--- src/rtl/stream_fifo_if.sv ---
// stream_fifo_if: valid/ready write and read streams of a FIFO
interface stream_fifo_if #(parameter int WIDTH = 32);
  logic             wr_valid;
  logic             wr_ready;
  logic [WIDTH-1:0] wr_data;
  logic             rd_valid;
  logic             rd_ready;
  logic [WIDTH-1:0] rd_data;
  modport master (output wr_valid, wr_data, rd_ready, input wr_ready, rd_valid, rd_data);
  modport slave  (input wr_valid, wr_data, rd_ready, output wr_ready, rd_valid, rd_data);
endinterface

--- src/rtl/stream_fifo.sv ---
// stream_fifo: single-clock FWFT FIFO with level, thresholds and sticky ovf/udf diagnostics
module stream_fifo #(
  parameter int WIDTH    = 32,
  parameter int DEPTH    = 16,
  parameter int AF_LEVEL = 12,
  parameter int AE_LEVEL = 2,
  localparam int LW      = $clog2(DEPTH + 1)
) (
  input  logic          clk,
  input  logic          rst,
  input  logic          flush,
  input  logic          clr_err,
  stream_fifo_if.slave  s,
  output logic [LW-1:0] level,
  output logic          almost_full,
  output logic          almost_empty,
  output logic          ovf,
  output logic          udf
);
  localparam int PW = $clog2(DEPTH);
  logic [WIDTH-1:0] mem [DEPTH];
  logic [PW-1:0]    wr_ptr, rd_ptr;
  logic             full, empty, wr_fire, rd_fire;
  function automatic logic [PW-1:0] inc(input logic [PW-1:0] p);
    return (p == PW'(DEPTH - 1)) ? '0 : p + PW'(1);
  endfunction
  assign full         = level == LW'(DEPTH);
  assign empty        = level == '0;
  assign wr_fire      = s.wr_valid && !full;
  assign rd_fire      = s.rd_ready && !empty;
  assign s.wr_ready   = !full;
  assign s.rd_valid   = !empty;
  assign s.rd_data    = mem[rd_ptr];
  assign almost_full  = level >= LW'(AF_LEVEL);
  assign almost_empty = level <= LW'(AE_LEVEL);
  always_ff @(posedge clk)
    if (wr_fire && !flush) mem[wr_ptr] <= s.wr_data;
  always_ff @(posedge clk or posedge rst)
    if (rst) begin
      wr_ptr <= '0;
      rd_ptr <= '0;
      level  <= '0;
    end else if (flush) begin
      wr_ptr <= '0;
      rd_ptr <= '0;
      level  <= '0;
    end else begin
      wr_ptr <= wr_fire ? inc(wr_ptr) : wr_ptr;
      rd_ptr <= rd_fire ? inc(rd_ptr) : rd_ptr;
      level  <= (wr_fire && !rd_fire) ? level + LW'(1) : (rd_fire && !wr_fire) ? level - LW'(1) : level;
    end
  // set beats clear so an event in the clearing cycle is never lost
  always_ff @(posedge clk or posedge rst)
    if (rst) begin
      ovf <= 1'b0;
      udf <= 1'b0;
    end else begin
      ovf <= (s.wr_valid && full) ? 1'b1 : clr_err ? 1'b0 : ovf;
      udf <= (s.rd_ready && empty) ? 1'b1 : clr_err ? 1'b0 : udf;
    end
endmodule

--- src/flat_wrapper.sv ---
// flat-port wrapper written by rule: the top's interface ports become plain ports
module stream_fifo_flat 
#(
  parameter int WIDTH    = 32,
  parameter int DEPTH    = 16,
  parameter int AF_LEVEL = 12,
  parameter int AE_LEVEL = 2,
  localparam int LW      = $clog2(DEPTH + 1)
)
  (clk, rst, flush, clr_err, level, almost_full, almost_empty, ovf, udf, s_wr_valid, s_wr_data, s_rd_ready, s_wr_ready, s_rd_valid, s_rd_data);
  stream_fifo_if #(.WIDTH(WIDTH)) s_i ();
  input  logic clk;
  input  logic rst;
  input  logic flush;
  input  logic clr_err;
  output logic [LW-1:0] level;
  output logic almost_full;
  output logic almost_empty;
  output logic ovf;
  output logic udf;
  input wire logic [$bits(s_i.wr_valid)-1:0] s_wr_valid;
  input wire logic [$bits(s_i.wr_data)-1:0] s_wr_data;
  input wire logic [$bits(s_i.rd_ready)-1:0] s_rd_ready;
  output wire logic [$bits(s_i.wr_ready)-1:0] s_wr_ready;
  output wire logic [$bits(s_i.rd_valid)-1:0] s_rd_valid;
  output wire logic [$bits(s_i.rd_data)-1:0] s_rd_data;
  assign s_i.wr_valid = s_wr_valid;
  assign s_i.wr_data = s_wr_data;
  assign s_i.rd_ready = s_rd_ready;
  assign s_wr_ready = s_i.wr_ready;
  assign s_rd_valid = s_i.rd_valid;
  assign s_rd_data = s_i.rd_data;
  stream_fifo #(.WIDTH(WIDTH), .DEPTH(DEPTH), .AF_LEVEL(AF_LEVEL), .AE_LEVEL(AE_LEVEL)) u_core (.clk(clk), .rst(rst), .flush(flush), .clr_err(clr_err), .s(s_i), .level(level), .almost_full(almost_full), .almost_empty(almost_empty), .ovf(ovf), .udf(udf));
endmodule
--- config.mk ---
export PLATFORM = ihp-sg13g2
export DESIGN_NAME = stream_fifo_flat
export DESIGN_NICKNAME = d
export VERILOG_FILES = /design/src/rtl/stream_fifo_if.sv /design/src/rtl/stream_fifo.sv /design/src/flat_wrapper.sv
export SDC_FILE = /design/constraint.sdc
export NUM_CORES = 1
export LEC_CHECK = 0
export BUFFER_PORTS_ARGS = -buffer_cell sg13g2_buf_2
export CORE_MARGIN = 20
export CORE_UTILIZATION = 55
export DETAILED_ROUTE_END_ITERATION = 8
export PLACE_DENSITY = 0.78
export SLEW_MARGIN = 20
export SYNTH_ARGS = -nofsm -noshare
export SYNTH_HDL_FRONTEND = slang
export SYNTH_SLANG_ARGS = --single-unit
--- constraint.sdc ---
create_clock -name clk -period 1.2 [get_ports clk]
set_input_delay 0.06 -clock clk [delete_from_list [all_inputs] [get_ports clk]]
set_output_delay 0.06 -clock clk [all_outputs]
set_load 0.01 [all_outputs]
After elaboration in Yosys (flattened, before gate mapping)
Memory sizes are Yosys's and may differ from the RTL's. Cells that the tools add are included.

RAM bits: 512. Memories: 1. Output and inout bits: 43. Word-level logic and storage cells: 47. Input bits: 38. Register bits after elaboration: 15.

Multiplexer cells: 14. Equal/unequal tests: 3. Reductions and logical operators: 18. Order comparisons: 2. Add/sub/neg operators: 4.

Memory list: u_core.mem (depth 16, width 32, read ports 1, clocked after Yosys merged registers in 0, write ports 1, RTL line stream_fifo.sv:21) `logic [WIDTH-1:0] mem [DEPTH];`.

Operators by type and width (number): 4-bit two-way mux (6); 5-bit two-way mux (3); 4-bit by 1-bit adder with 4-bit output, second input constant (2); 4-bit == test, second input constant (2); 2-bit nonzero test (4); 1-bit logical AND (7); 5-bit by 1-bit adder with 5-bit output, second input constant (1); 5-bit == test, second input constant (1); 5-bit by 4-bit >= comparator with 1-bit output, second input constant (1); 5-bit by 2-bit <= comparator with 1-bit output, second input constant (1); 1-bit zero test (5); 5-bit zero test (1); 1-bit two-way mux (5); 5-bit by 1-bit subtractor with 5-bit output, second input constant (1); 3-bit nonzero test (1).

Longest topological paths before layout
Gate-level depths: netlist of the first run.

Word-level depth: 8. Depth in mapped cells: 10. Mapped depth without buffers: 5.

Worst setup path after synthesis of the first run
Ideal clock, no wire load.

Path kind: register -> register. From: register u_core.level[3]. To: memory u_core.mem[7][10]. Required time: 1.081 ns. Data arrival time: 1.234 ns. Cell stages (with the launch flop): 11. Buffers on the path: 5. Library setup time: 0.119 ns. Setup slack: -0.153 ns. Period minus slack after synthesis: 1.353 ns. Cells stage by stage: dfrbpq_1 -> buf_16 -> nor4_2 -> a21oi_2 -> buf_8 -> nand4_1 -> buf_4 -> nor3_2 -> buf_8 -> buf_16 -> mux2_1.

Word-level cells in the longest chain between the ends: 6.

Ends and longest elaborated chain: from (decl) (RTL line stream_fifo.sv:14) `output logic [LW-1:0] level,`; from (signal assigned) (RTL line stream_fifo.sv:50) `level <= (wr_fire && !rd_fire) ? level + LW'(1) : (rd_fire && !wr_fire) ? level - LW'(1) : level;`; 5-bit == test (RTL line stream_fifo.sv:27) `assign full = level == LW'(DEPTH);`; 1-bit zero test (RTL line stream_fifo.sv:29) `assign wr_fire = s.wr_valid && !full;`; 1-bit logical AND (RTL line stream_fifo.sv:29); 1-bit logical AND (RTL line stream_fifo.sv:37) `if (wr_fire && !flush) mem[wr_ptr] <= s.wr_data;`; 1-bit two-way mux (RTL line stream_fifo.sv:37); 1-bit two-way mux (not written as such) (RTL line stream_fifo.sv:37); to (decl) (RTL line stream_fifo.sv:21).

Every way passes these cells.

Worst setup path after layout of the first run
From: register u_core.rd_ptr[0]. To: output port s_rd_data[23].

Word-level cells in the longest chain between the ends: 1.

Ends and longest elaborated chain: from (decl) (RTL line stream_fifo.sv:22) `logic [PW-1:0] wr_ptr, rd_ptr;`; from (signal assigned) (RTL line stream_fifo.sv:49) `rd_ptr <= rd_fire ? inc(rd_ptr) : rd_ptr;`; memory read 16 x 32 bit; to (decl) (RTL line flat_wrapper.sv:26) `output wire logic [$bits(s_i.rd_data)-1:0] s_rd_data;`.

Every way passes these cells.

==> results.sh, run 1 <==
export IMPL_outcome="finished with violations"
export IMPL_failed_checks="max-fanout violations, negative setup slack"
export IMPL_grt_max_degree=17
export IMPL_p_leak_nw=2000
export IMPL_io_pins=81
export IMPL_synthFlopType="dfrbpq_1"
export IMPL_synth_most_common_cell="dfrbpq_1"
export IMPL_clock_skew_ns=0.00964
export IMPL_fanout_violations=1
export IMPL_drc_errors=0
export IMPL_htree_levels=4
export IMPL_synth_area_top_cells="dfrbpq_1 (57%), mux2_1 (21%), mux4_1 (13%), buf_8 (1.8%), buf_16 (1.7%)"
export IMPL_slew_violations=0
export IMPL_cts_clk_slew_worst_paths_ns=0.03
export IMPL_num_vias=15000
export IMPL_route_metal4_wl_um=2520
export IMPL_clk_latency_ns=0.32
export IMPL_synthTopCellsByCount="dfrbpq_1 (527), mux2_1 (521), mux4_1 (153), buf_1 (64), buf_4 (49)"
export IMPL_syn_avg_cell_area_sq_um=30.0
export IMPL_synthCells=1510
export IMPL_nNetsFinal=2429
export IMPL_path_class="reg2out"
export IMPL_rsz0062_at_grt="true"
export IMPL_antennaDiodeCount=0
export IMPL_yosysTopAreaCellShare_pct=57.1
export IMPL_final_area_sq_mm=0.0597
export IMPL_start_util_pct=55.7
export IMPL_post_route_util_pct=73.5
export IMPL_layout_setup_ws_ns=-0.407
export IMPL_first_iter_violations=873
export IMPL_arrival_ns=1.55
export IMPL_grt_pass1_wl_um=129000
export IMPL_fin_crit_sh_pct=134
export IMPL_postPlaceCellArea_sq_mm=0.0515
export IMPL_crit_required_ns=1.14
export IMPL_drt_pass1_iterations=5
export IMPL_power_density_mw_per_mm2=890
export IMPL_final_min_clock_period_ns=1.61
export IMPL_die_y_um=327
export IMPL_antenna_left=0
export IMPL_gp_congestion=0.474
export IMPL_area_growth_pct=31.9
export IMPL_netlist_area_sq_mm=0.0452
export IMPL_clk_root_buffer_cell="buf_16"
export IMPL_ys_types=35
export IMPL_rows=75
export IMPL_ir_drop_uv=9320
export IMPL_yosysTopAreaCell="dfrbpq_1"
export IMPL_slew_headroom_pct=89.7
export IMPL_dieArea_sq_mm=0.107
export IMPL_fin_cells=2404
export IMPL_ys_warn_count=1
export IMPL_viasPerCell=6.23
export IMPL_wl_um=90000
export IMPL_metal3RoutedLength_um=36600
export IMPL_antenna_found_initial=0
export IMPL_cts_tree="done"
export IMPL_nWellTaps=0
export IMPL_hold_viol_final=0
export IMPL_track_usage_pct=10.4
export IMPL_clkSinkCount=527
export IMPL_hold_class="in2reg"
export IMPL_cts_inserted_buffers=83
export IMPL_wl_metal2_um=50800
export IMPL_placedCellCount=2212
export IMPL_grt_pass1_vias=16200
export IMPL_globalRouteOverflowTotal=0
export IMPL_cp_max_fo=8
export IMPL_tightest_slew_ns=0.258
export IMPL_wire_per_inst_um=37.4
export IMPL_fp_dieW_um=327
export IMPL_synth_seq_cells=527
export IMPL_drive_above_1_share_pct=18.3
export IMPL_fmax_ghz=0.622
export IMPL_core_area_sq_mm=0.0812
export IMPL_drv_cap=0
export IMPL_setup_viol=530
export IMPL_cts_buffer_depth=3
export IMPL_post_dp_hpwl_um=58500
export IMPL_port_buffers=80
export IMPL_crit_path_end_kind="output port"
export IMPL_worst_setup_path_start_kind="flop"
export IMPL_ys_seq_area_share_pct=57.1
[logic make-up (layout without fill, tap and decap cells)]
kind of cell,Yosys count,after routing,share of synthesized area (%)
simple gates,82,82,1.68
other cells,1,512,0.0160
mux,674,674,33.8
buf+inv,196,579,6.67
compound gates,19,19,0.449
flops,527,527,57.1
xor+xnor,11,11,0.353
[metal layers]
metal | global-route usage (%) | share of wire [%]
Metal2 | 26.7 | 56
Metal3 | 15.9 | 41
Metal4 | 0.123 | 2.8
Metal5 | 0 | 0.037
[cell type report]
cell class / count / area, sq um
clock inverters: 1 / 5.44
multi-input cells: 786 / 16500
flip-flops and latches: 527 / 25800
clock buffers: 97 / 4400
inverters: 9 / 59.9
repair buffers: 472 / 9200
tie cells: 512 / 3720
fillers: 2779 / 21500
[sequential cells by signal, indices dropped and copies added, names as in the netlist]
name           flops
u_core.ovf         1
u_core.wr_ptr      4
u_core.udf         1
u_core.mem       512
u_core.level       5
u_core.rd_ptr      4
[placed cells by master, fill, tap and decap left out, types with 4 or more instances in the layout]
cell	Yosys	final
nor2_1	23	18
inv_1	5	6
buf_16	17	197
buf_4	49	6
dlygate4sd3_1	0	30
nand4_1	7	7
buf_2	23	114
xnor2_1	8	8
buf_1	64	134
nand2_1	11	11
buf_8	34	88
dfrbpq_1	527	519
mux2_1	521	521
o21ai_1	8	8
nand3_1	10	10
nor2_2	1	6
dfrbpq_2	0	8
tiehi	1	512
nor3_2	3	5
mux4_1	153	153
a21oi_2	1	4
[worst paths after layout]
| check | slack (ns) | cells past startpoint | to | from |
|---|---|---|---|---|
| hold / removal | 0.05 | 3 | u_core.level[3] | flush |
| hold reg to reg | 0.29 | 2 | u_core.ovf | u_core.ovf |
| setup reg to reg | -0.17 | 9 | u_core.mem[5][24] | u_core.level[1] |
| setup / recovery | -0.41 | 8 | s_rd_data[23] | u_core.rd_ptr[0] |
| min in group asynchronous | 0.13 | 2 | u_core.level[1] | rst |
| max in group asynchronous | 0.84 | 3 | u_core.wr_ptr[2] | rst |
[power by group]
part / internal, mW / switching, mW
registers: 25.9 / 0.640
logic: 6.02 / 3.24
clock network: 11.7 / 5.61
total: 43.6 / 9.49
[worst max-delay path, stage by stage (launching register included)]
cell and delay, ns:
dfrbpq_2 0.22, buf_16 0.10, buf_8 0.10, buf_1 0.14
mux4_1 0.16, inv_1 0.07, a221oi_1 0.19, buf_2 0.15
buf_8 0.08
[per-stage QoR]
step / total power [mW] / hold slack [ns] / setup WS [ns] / setup TNS, ns
floorplan: 32.0 / 0.182 / -0.101 / -33.27
global placement: 34.5 / 0.256 / -0.264 / -25.02
detailed placement: 34.6 / 0.263 / -0.278 / -36.47
CTS: 52.4 / 0.0216 / -0.347 / -28.73
global route: 54.3 / 0.0279 / -0.531 / -83.94
finish: 53.1 / 0.0521 / -0.407 / -48.21
[timing repair]
| action | 4_1_cts | 5_1_grt |
|---|---|---|
| gates cloned | 0 | 0 |
| hold endpoints to repair | 88 | 0 |
| setup buffers | 46 | 26 |
| pin swaps | 15 | 15 |
| gates resized for setup | 182 | 52 |
| setup endpoints to repair | 501 | 548 |
| hold buffers | 30 | 0 |
Note: power is estimated with default switching activity, not from simulation.
==> inputs of run 2 (changes only) <==
CORE_ASPECT_RATIO = 1.75   (was default)
GPL_ROUTABILITY_DRIVEN = 0   (was default)
==> results.sh, run 2 (synthesized netlist as in run 1, its figures left out) <==
export IMPL_outcome="finished with violations"
export IMPL_failed_checks="max-fanout violations, negative setup slack"
export IMPL_fp_dieW_um=257
export IMPL_layout_setup_ws_ns=-0.387
export IMPL_swShare_pct=18.2
export IMPL_core_area_sq_mm=0.0810
export IMPL_setup_viol=554
export IMPL_fanout_violations=1
export IMPL_p_leak_nw=1960
export IMPL_final_min_clock_period_ns=1.59
export IMPL_pwr_share_comb_pct=18.1
export IMPL_slew_headroom_pct=88.4
export IMPL_fin_crit_sh_pct=132
export IMPL_fmax_ghz=0.630
export IMPL_first_iter_violations=1276
export IMPL_track_usage_pct=11.2
export IMPL_nNetsFinal=2465
export IMPL_wl_um=102000
export IMPL_cts_clk_slew_worst_paths_ns=0.03
export IMPL_clkSinkCount=527
export IMPL_top_register="u_core.mem"
export IMPL_slowest_stage="nor4_2"
export IMPL_hold_viol_final=0
export IMPL_antennaDiodeCount=0
export IMPL_slew_violations=0
export IMPL_area_growth_pct=34.2
export IMPL_globalRouteOverflowTotal=0
export IMPL_power_density_mw_per_mm2=884
export IMPL_path_class="reg2reg"
export IMPL_drive_above_1_share_pct=19.3
export IMPL_cp_max_fo=7
export IMPL_switchingPower_mw=9.76
export IMPL_crit_required_ns=1.40
export IMPL_worst_setup_path_start_kind="flop"
export IMPL_port_buffers=80
export IMPL_ir_drop_uv=28600
export IMPL_clock_skew_ns=0.0160
export IMPL_fin_tns_setup_ns=-130.44
export IMPL_seq_area_sq_mm=0.0258
export IMPL_reg_top3="u_core.mem: 512 flops, u_core.level: 5 flops"
export IMPL_antenna_found_initial=0
export IMPL_start_util_pct=55.9
export IMPL_hold_class="in2reg"
export IMPL_worst_path_largest_cell_delay_ns=0.26
export IMPL_drc_errors=0
export IMPL_multiInputGateArea_sq_mm=0.0165
export IMPL_clk_latency_ns=0.33
export IMPL_final_cell_mix="mux2_1 (521), dfrbpq_1 (520), tiehi (512)"
export IMPL_io_pins=81
export IMPL_dieArea_sq_mm=0.108
export IMPL_grt_max_degree=17
export IMPL_largest_reg_flops=512
export IMPL_cts_buffer_depth=3
export IMPL_num_vias=16300
export IMPL_arrival_ns=1.79
export IMPL_grt_pass1_vias=16400
export IMPL_nWellTaps=0
export IMPL_power_frac_seq_pct=49.5
export IMPL_viasPerCell=6.70
export IMPL_cts_inserted_buffers=83
export IMPL_htree_levels=4
export IMPL_antenna_left=0
export IMPL_layout_commonest_cell="mux2_1"
export IMPL_cts_tree="done"
export IMPL_wire_per_inst_um=41.9
export IMPL_clk_root_buffer_cell="buf_16"
export IMPL_rsz0062_at_grt="true"
export IMPL_rows=99
export IMPL_fill_cells=2615
export IMPL_tightest_slew_ns=0.292
export IMPL_drv_cap=0
export IMPL_power_frac_clock_pct=32.4
export IMPL_drt_pass1_iterations=5
export IMPL_crit_path_end_kind="flop"
export IMPL_power_internal_mw=43.9
export IMPL_die_y_um=419
export IMPL_grt_pass1_wl_um=136000
export IMPL_finalPower_mw=53.7
export IMPL_post_dp_hpwl_um=60400
export IMPL_path_cells="buf_1 -> buf_2 -> or4_2 -> o21ai_1 -> buf_4 -> nor4_2 -> buf_8 -> buf_16 -> mux2_1"
[run 2: changes by cell type in the layout (fill, tap and decap cells not counted), sizes merged]
cell / previous run / this run
dlygate4sd3: 30 / 32
buf: 539 / 573
[run 2: power by group through the flow]
stage	clock (mW)	sequential, mW	combinational (mW)
6_report	17.4	26.6	9.70
5_1_grt	18.0	26.7	10.1
4_1_cts	17.3	26.5	8.64
3_5_place_dp	0	26.7	7.53
3_3_place_gp	0	26.6	7.46
2_1_floorplan	0	26.4	5.58
[run 2: layer usage]
layer   up-vias  wire (um)  global-route usage, %
Metal3      704      36500                   14.7
Metal5        -         20                      0
Metal2     8107      59200                   31.0
Metal4        2       6470                  0.651
Metal1     7534          -                      -
[run 2: per-stage QoR]
| step | area (sq um) | utilization (%) | cells | setup slack, ns | hold WS, ns |
|---|---|---|---|---|---|
| CTS | 59200 | 73.1 | 2391 | -0.333 | 0.0451 |
| floorplan | 49300 | - | 2021 | -0.101 | 0.182 |
| global route | 60700 | 75.0 | 2440 | -0.493 | 0.0586 |
| detailed placement | 51200 | 63.2 | 2210 | -0.286 | 0.276 |
| finish | 60700 | 75.0 | 2440 | -0.387 | 0.0982 |
| global placement | 51200 | 63.2 | 2209 | -0.167 | 0.259 |
[run 2: final cells by class]
cell class                 instances  share of cell area [%]
sequential                       527                    42.5
multi-input combinational        786                    27.2
timing repair buffer             508                    16.8
clock buffer                      97                    7.24
tie                              512                    6.12
inverter                           9                   0.108
clock inverter                     1                 0.00896
[run 2: timing repair]
| action | 4_1_cts | 5_1_grt |
|---|---|---|
| pin swaps | 10 | 26 |
| hold buffers | 32 | 0 |
| hold endpoints to repair | 119 | 0 |
| cloned | 0 | 0 |
| setup endpoints to repair | 541 | 553 |
| setup buffers | 51 | 71 |
| resized for setup | 231 | 120 |
[run 2: path summary, 6_finish.rpt]
| check | startpoint | end | slack [ns] | cells after the start |
|---|---|---|---|---|
| setup / recovery | u_core.level[0] | u_core.mem[2][11] | -0.39 | 9 |
| max in group asynchronous | rst | u_core.wr_ptr[3] | 0.85 | 3 |
| hold reg to reg | u_core.udf | u_core.udf | 0.31 | 2 |
| hold / removal | flush | u_core.wr_ptr[0] | 0.1 | 3 |
| min in group asynchronous | rst | u_core.level[0] | 0.13 | 2 |
| setup reg to reg | u_core.level[0] | u_core.mem[2][11] | -0.39 | 9 |
[run 2: worst max-delay path, delay by kind of cell (launching register included)]
family | cells | cell delay (ns)
AOI/OAI and AO/OA | 1 | 0.10
buffers and inverters | 5 | 0.60
DFF | 1 | 0.18
muxes | 1 | 0.16
and+or+nand+nor | 2 | 0.38
==> inputs of run 3 (changes only) <==
CORE_UTILIZATION = 25   (was 55)
PLACE_DENSITY = default   (was 0.78)
==> results.sh, run 3 (synthesized netlist as in run 1, its figures left out) <==
export IMPL_clock_skew_ns=0.0102
export IMPL_slew_violations=0
export IMPL_outcome="finished with violations"
export IMPL_top_register="u_core.mem"
export IMPL_num_vias=14100
export IMPL_hold_class="in2reg"
export IMPL_htree_levels=4
export IMPL_cts_tree="done"
export IMPL_final_min_clock_period_ns=1.50
export IMPL_tightest_slew_ns=0.225
export IMPL_wl_um=85700
export IMPL_top_layer="Metal4"
export IMPL_grt_pass1_vias=15500
export IMPL_cts_buffer_depth=3
export IMPL_antenna_left=0
export IMPL_grt_max_degree=17
export IMPL_reg_top3="u_core.mem: 512 flops, u_core.level: 5 flops"
export IMPL_track_usage_pct=5.09
export IMPL_nWellTaps=0
export IMPL_route_metal4_wl_um=1280
export IMPL_viasPerCell=5.82
export IMPL_layout_setup_ws_ns=-0.300
export IMPL_dieArea_sq_mm=0.218
export IMPL_finalPower_mw=52.6
export IMPL_die_y_um=603
export IMPL_fill_cells=10900
export IMPL_clk_latency_ns=0.34
export IMPL_rows=148
export IMPL_arrival_ns=1.44
export IMPL_post_dp_hpwl_um=63600
export IMPL_start_util_pct=25.2
export IMPL_path_class="reg2out"
export IMPL_cts_inserted_buffers=83
export IMPL_cts_clk_slew_worst_paths_ns=0.02
export IMPL_first_iter_violations=541
export IMPL_largest_reg_flops=512
export IMPL_antenna_found_initial=0
export IMPL_drive_above_1_share_pct=19.3
export IMPL_drt_pass1_iterations=4
export IMPL_globalRouteOverflowTotal=0
export IMPL_drv_cap=0
export IMPL_setup_viol=542
export IMPL_antennaDiodeCount=0
export IMPL_placedCellCount=2216
export IMPL_wl_metal2_um=50300
export IMPL_fin_cells=2425
export IMPL_wire_per_inst_um=35.3
export IMPL_cp_max_fo=8
export IMPL_reg2reg_depth=11
export IMPL_worstHoldPathCells=3
export IMPL_fmax_ghz=0.667
export IMPL_drc_errors=0
export IMPL_core_area_sq_mm=0.180
export IMPL_grt_pass1_wl_um=125000
export IMPL_metal3RoutedLength_um=34100
export IMPL_power_density_mw_per_mm2=877
export IMPL_fin_crit_sh_pct=125
export IMPL_crit_path_end_kind="output port"
export IMPL_nNetsFinal=2450
export IMPL_ir_drop_uv=14200
export IMPL_clkSinkCount=527
export IMPL_rsz0062_at_grt="true"
export IMPL_port_buffers=80
export IMPL_worst_setup_path_start_kind="flop"
export IMPL_io_pins=81
export IMPL_fp_dieW_um=362
export IMPL_fanout_violations=1
export IMPL_slew_headroom_pct=91.0
export IMPL_final_cell_mix="mux2_1 (521), dfrbpq_1 (520), tiehi (512)"
export IMPL_failed_checks="max-fanout violations, negative setup slack"
export IMPL_clk_root_buffer_cell="buf_16"
export IMPL_area_growth_pct=32.6
export IMPL_hold_viol_final=0
export IMPL_crit_required_ns=1.14
export IMPL_layout_commonest_cell="mux2_1"
export IMPL_p_leak_nw=8040
## run 3: cell types whose count changed in the layout (fill, tap and decap cells not counted), moves of 2 or more
cell,delta
buf_1,-15
buf_4,+5
buf_8,+24
buf_16,-27
nor2b_2,-2
nor2b_1,+2
and2_1,+2
dlygate4sd3_1,-2
and2_2,-2
## run 3: area by class of cell
class	count	area [sq um]	area share, %
Tie cell	512	3720	6.19
Multi-Input combinational cell	786	16500	27.5
Clock buffer	97	4400	7.33
Sequential cell	527	25800	43.1
Inverter	9	59.9	0.0998
Clock inverter	1	5.44	0.00907
Timing Repair Buffer	493	9460	15.8
## run 3: final timing paths
kind | startpoint | end | slack [ns]
hold reg to reg | u_core.udf | u_core.udf | 0.29
hold / removal | flush | u_core.rd_ptr[1] | 0.06
setup / recovery | u_core.rd_ptr[0] | s_rd_data[1] | -0.30
max in group asynchronous | rst | u_core.rd_ptr[1] | 0.87
setup reg to reg | u_core.level[0] | u_core.mem[5][26] | -0.24
min in group asynchronous | rst | u_core.udf | 0.12
## run 3: power breakdown
group | switching [mW] | internal (mW)
logic | 3.08 | 5.72
registers | 0.551 | 25.9
clock network | 5.65 | 11.7
total | 9.28 | 43.3
## run 3: metal layers
layer,global-route usage [%],vias to the layer above
Metal5,0,-
Metal4,0.0154,0
Metal2,13.7,6502
Metal1,-,7494
Metal3,7.33,112
## run 3: per-stage QoR
stage	cell area, sq um	setup slack, ns	hold WS (ns)	setup TNS [ns]	util [%]
2_1_floorplan	49300	-0.101	0.182	-33.27	-
3_3_place_gp	51300	-0.237	0.258	-53.57	28.6
3_5_place_dp	51300	-0.280	0.261	-52.06	28.6
4_1_cts	59100	-0.380	0.0239	-70.97	32.9
5_1_grt	60000	-0.482	0.0148	-132.27	33.4
6_report	60000	-0.300	0.0648	-75.41	33.4
## run 3: repair_timing
action | 4_1_cts | 5_1_grt
resized for setup | 203 | 120
endpoints found under the setup margin | 527 | 557
setup buffers | 62 | 52
pin swaps | 17 | 24
hold buffers | 30 | 0
endpoints found under the hold margin | 112 | 0
## run 3: critical path: stages (launching register included)
cell and delay [ns]:
dfrbpq_2 0.21, buf_8 0.11, buf_16 0.09, buf_1 0.09, mux4_1 0.25, mux4_1 0.24, buf_2 0.11
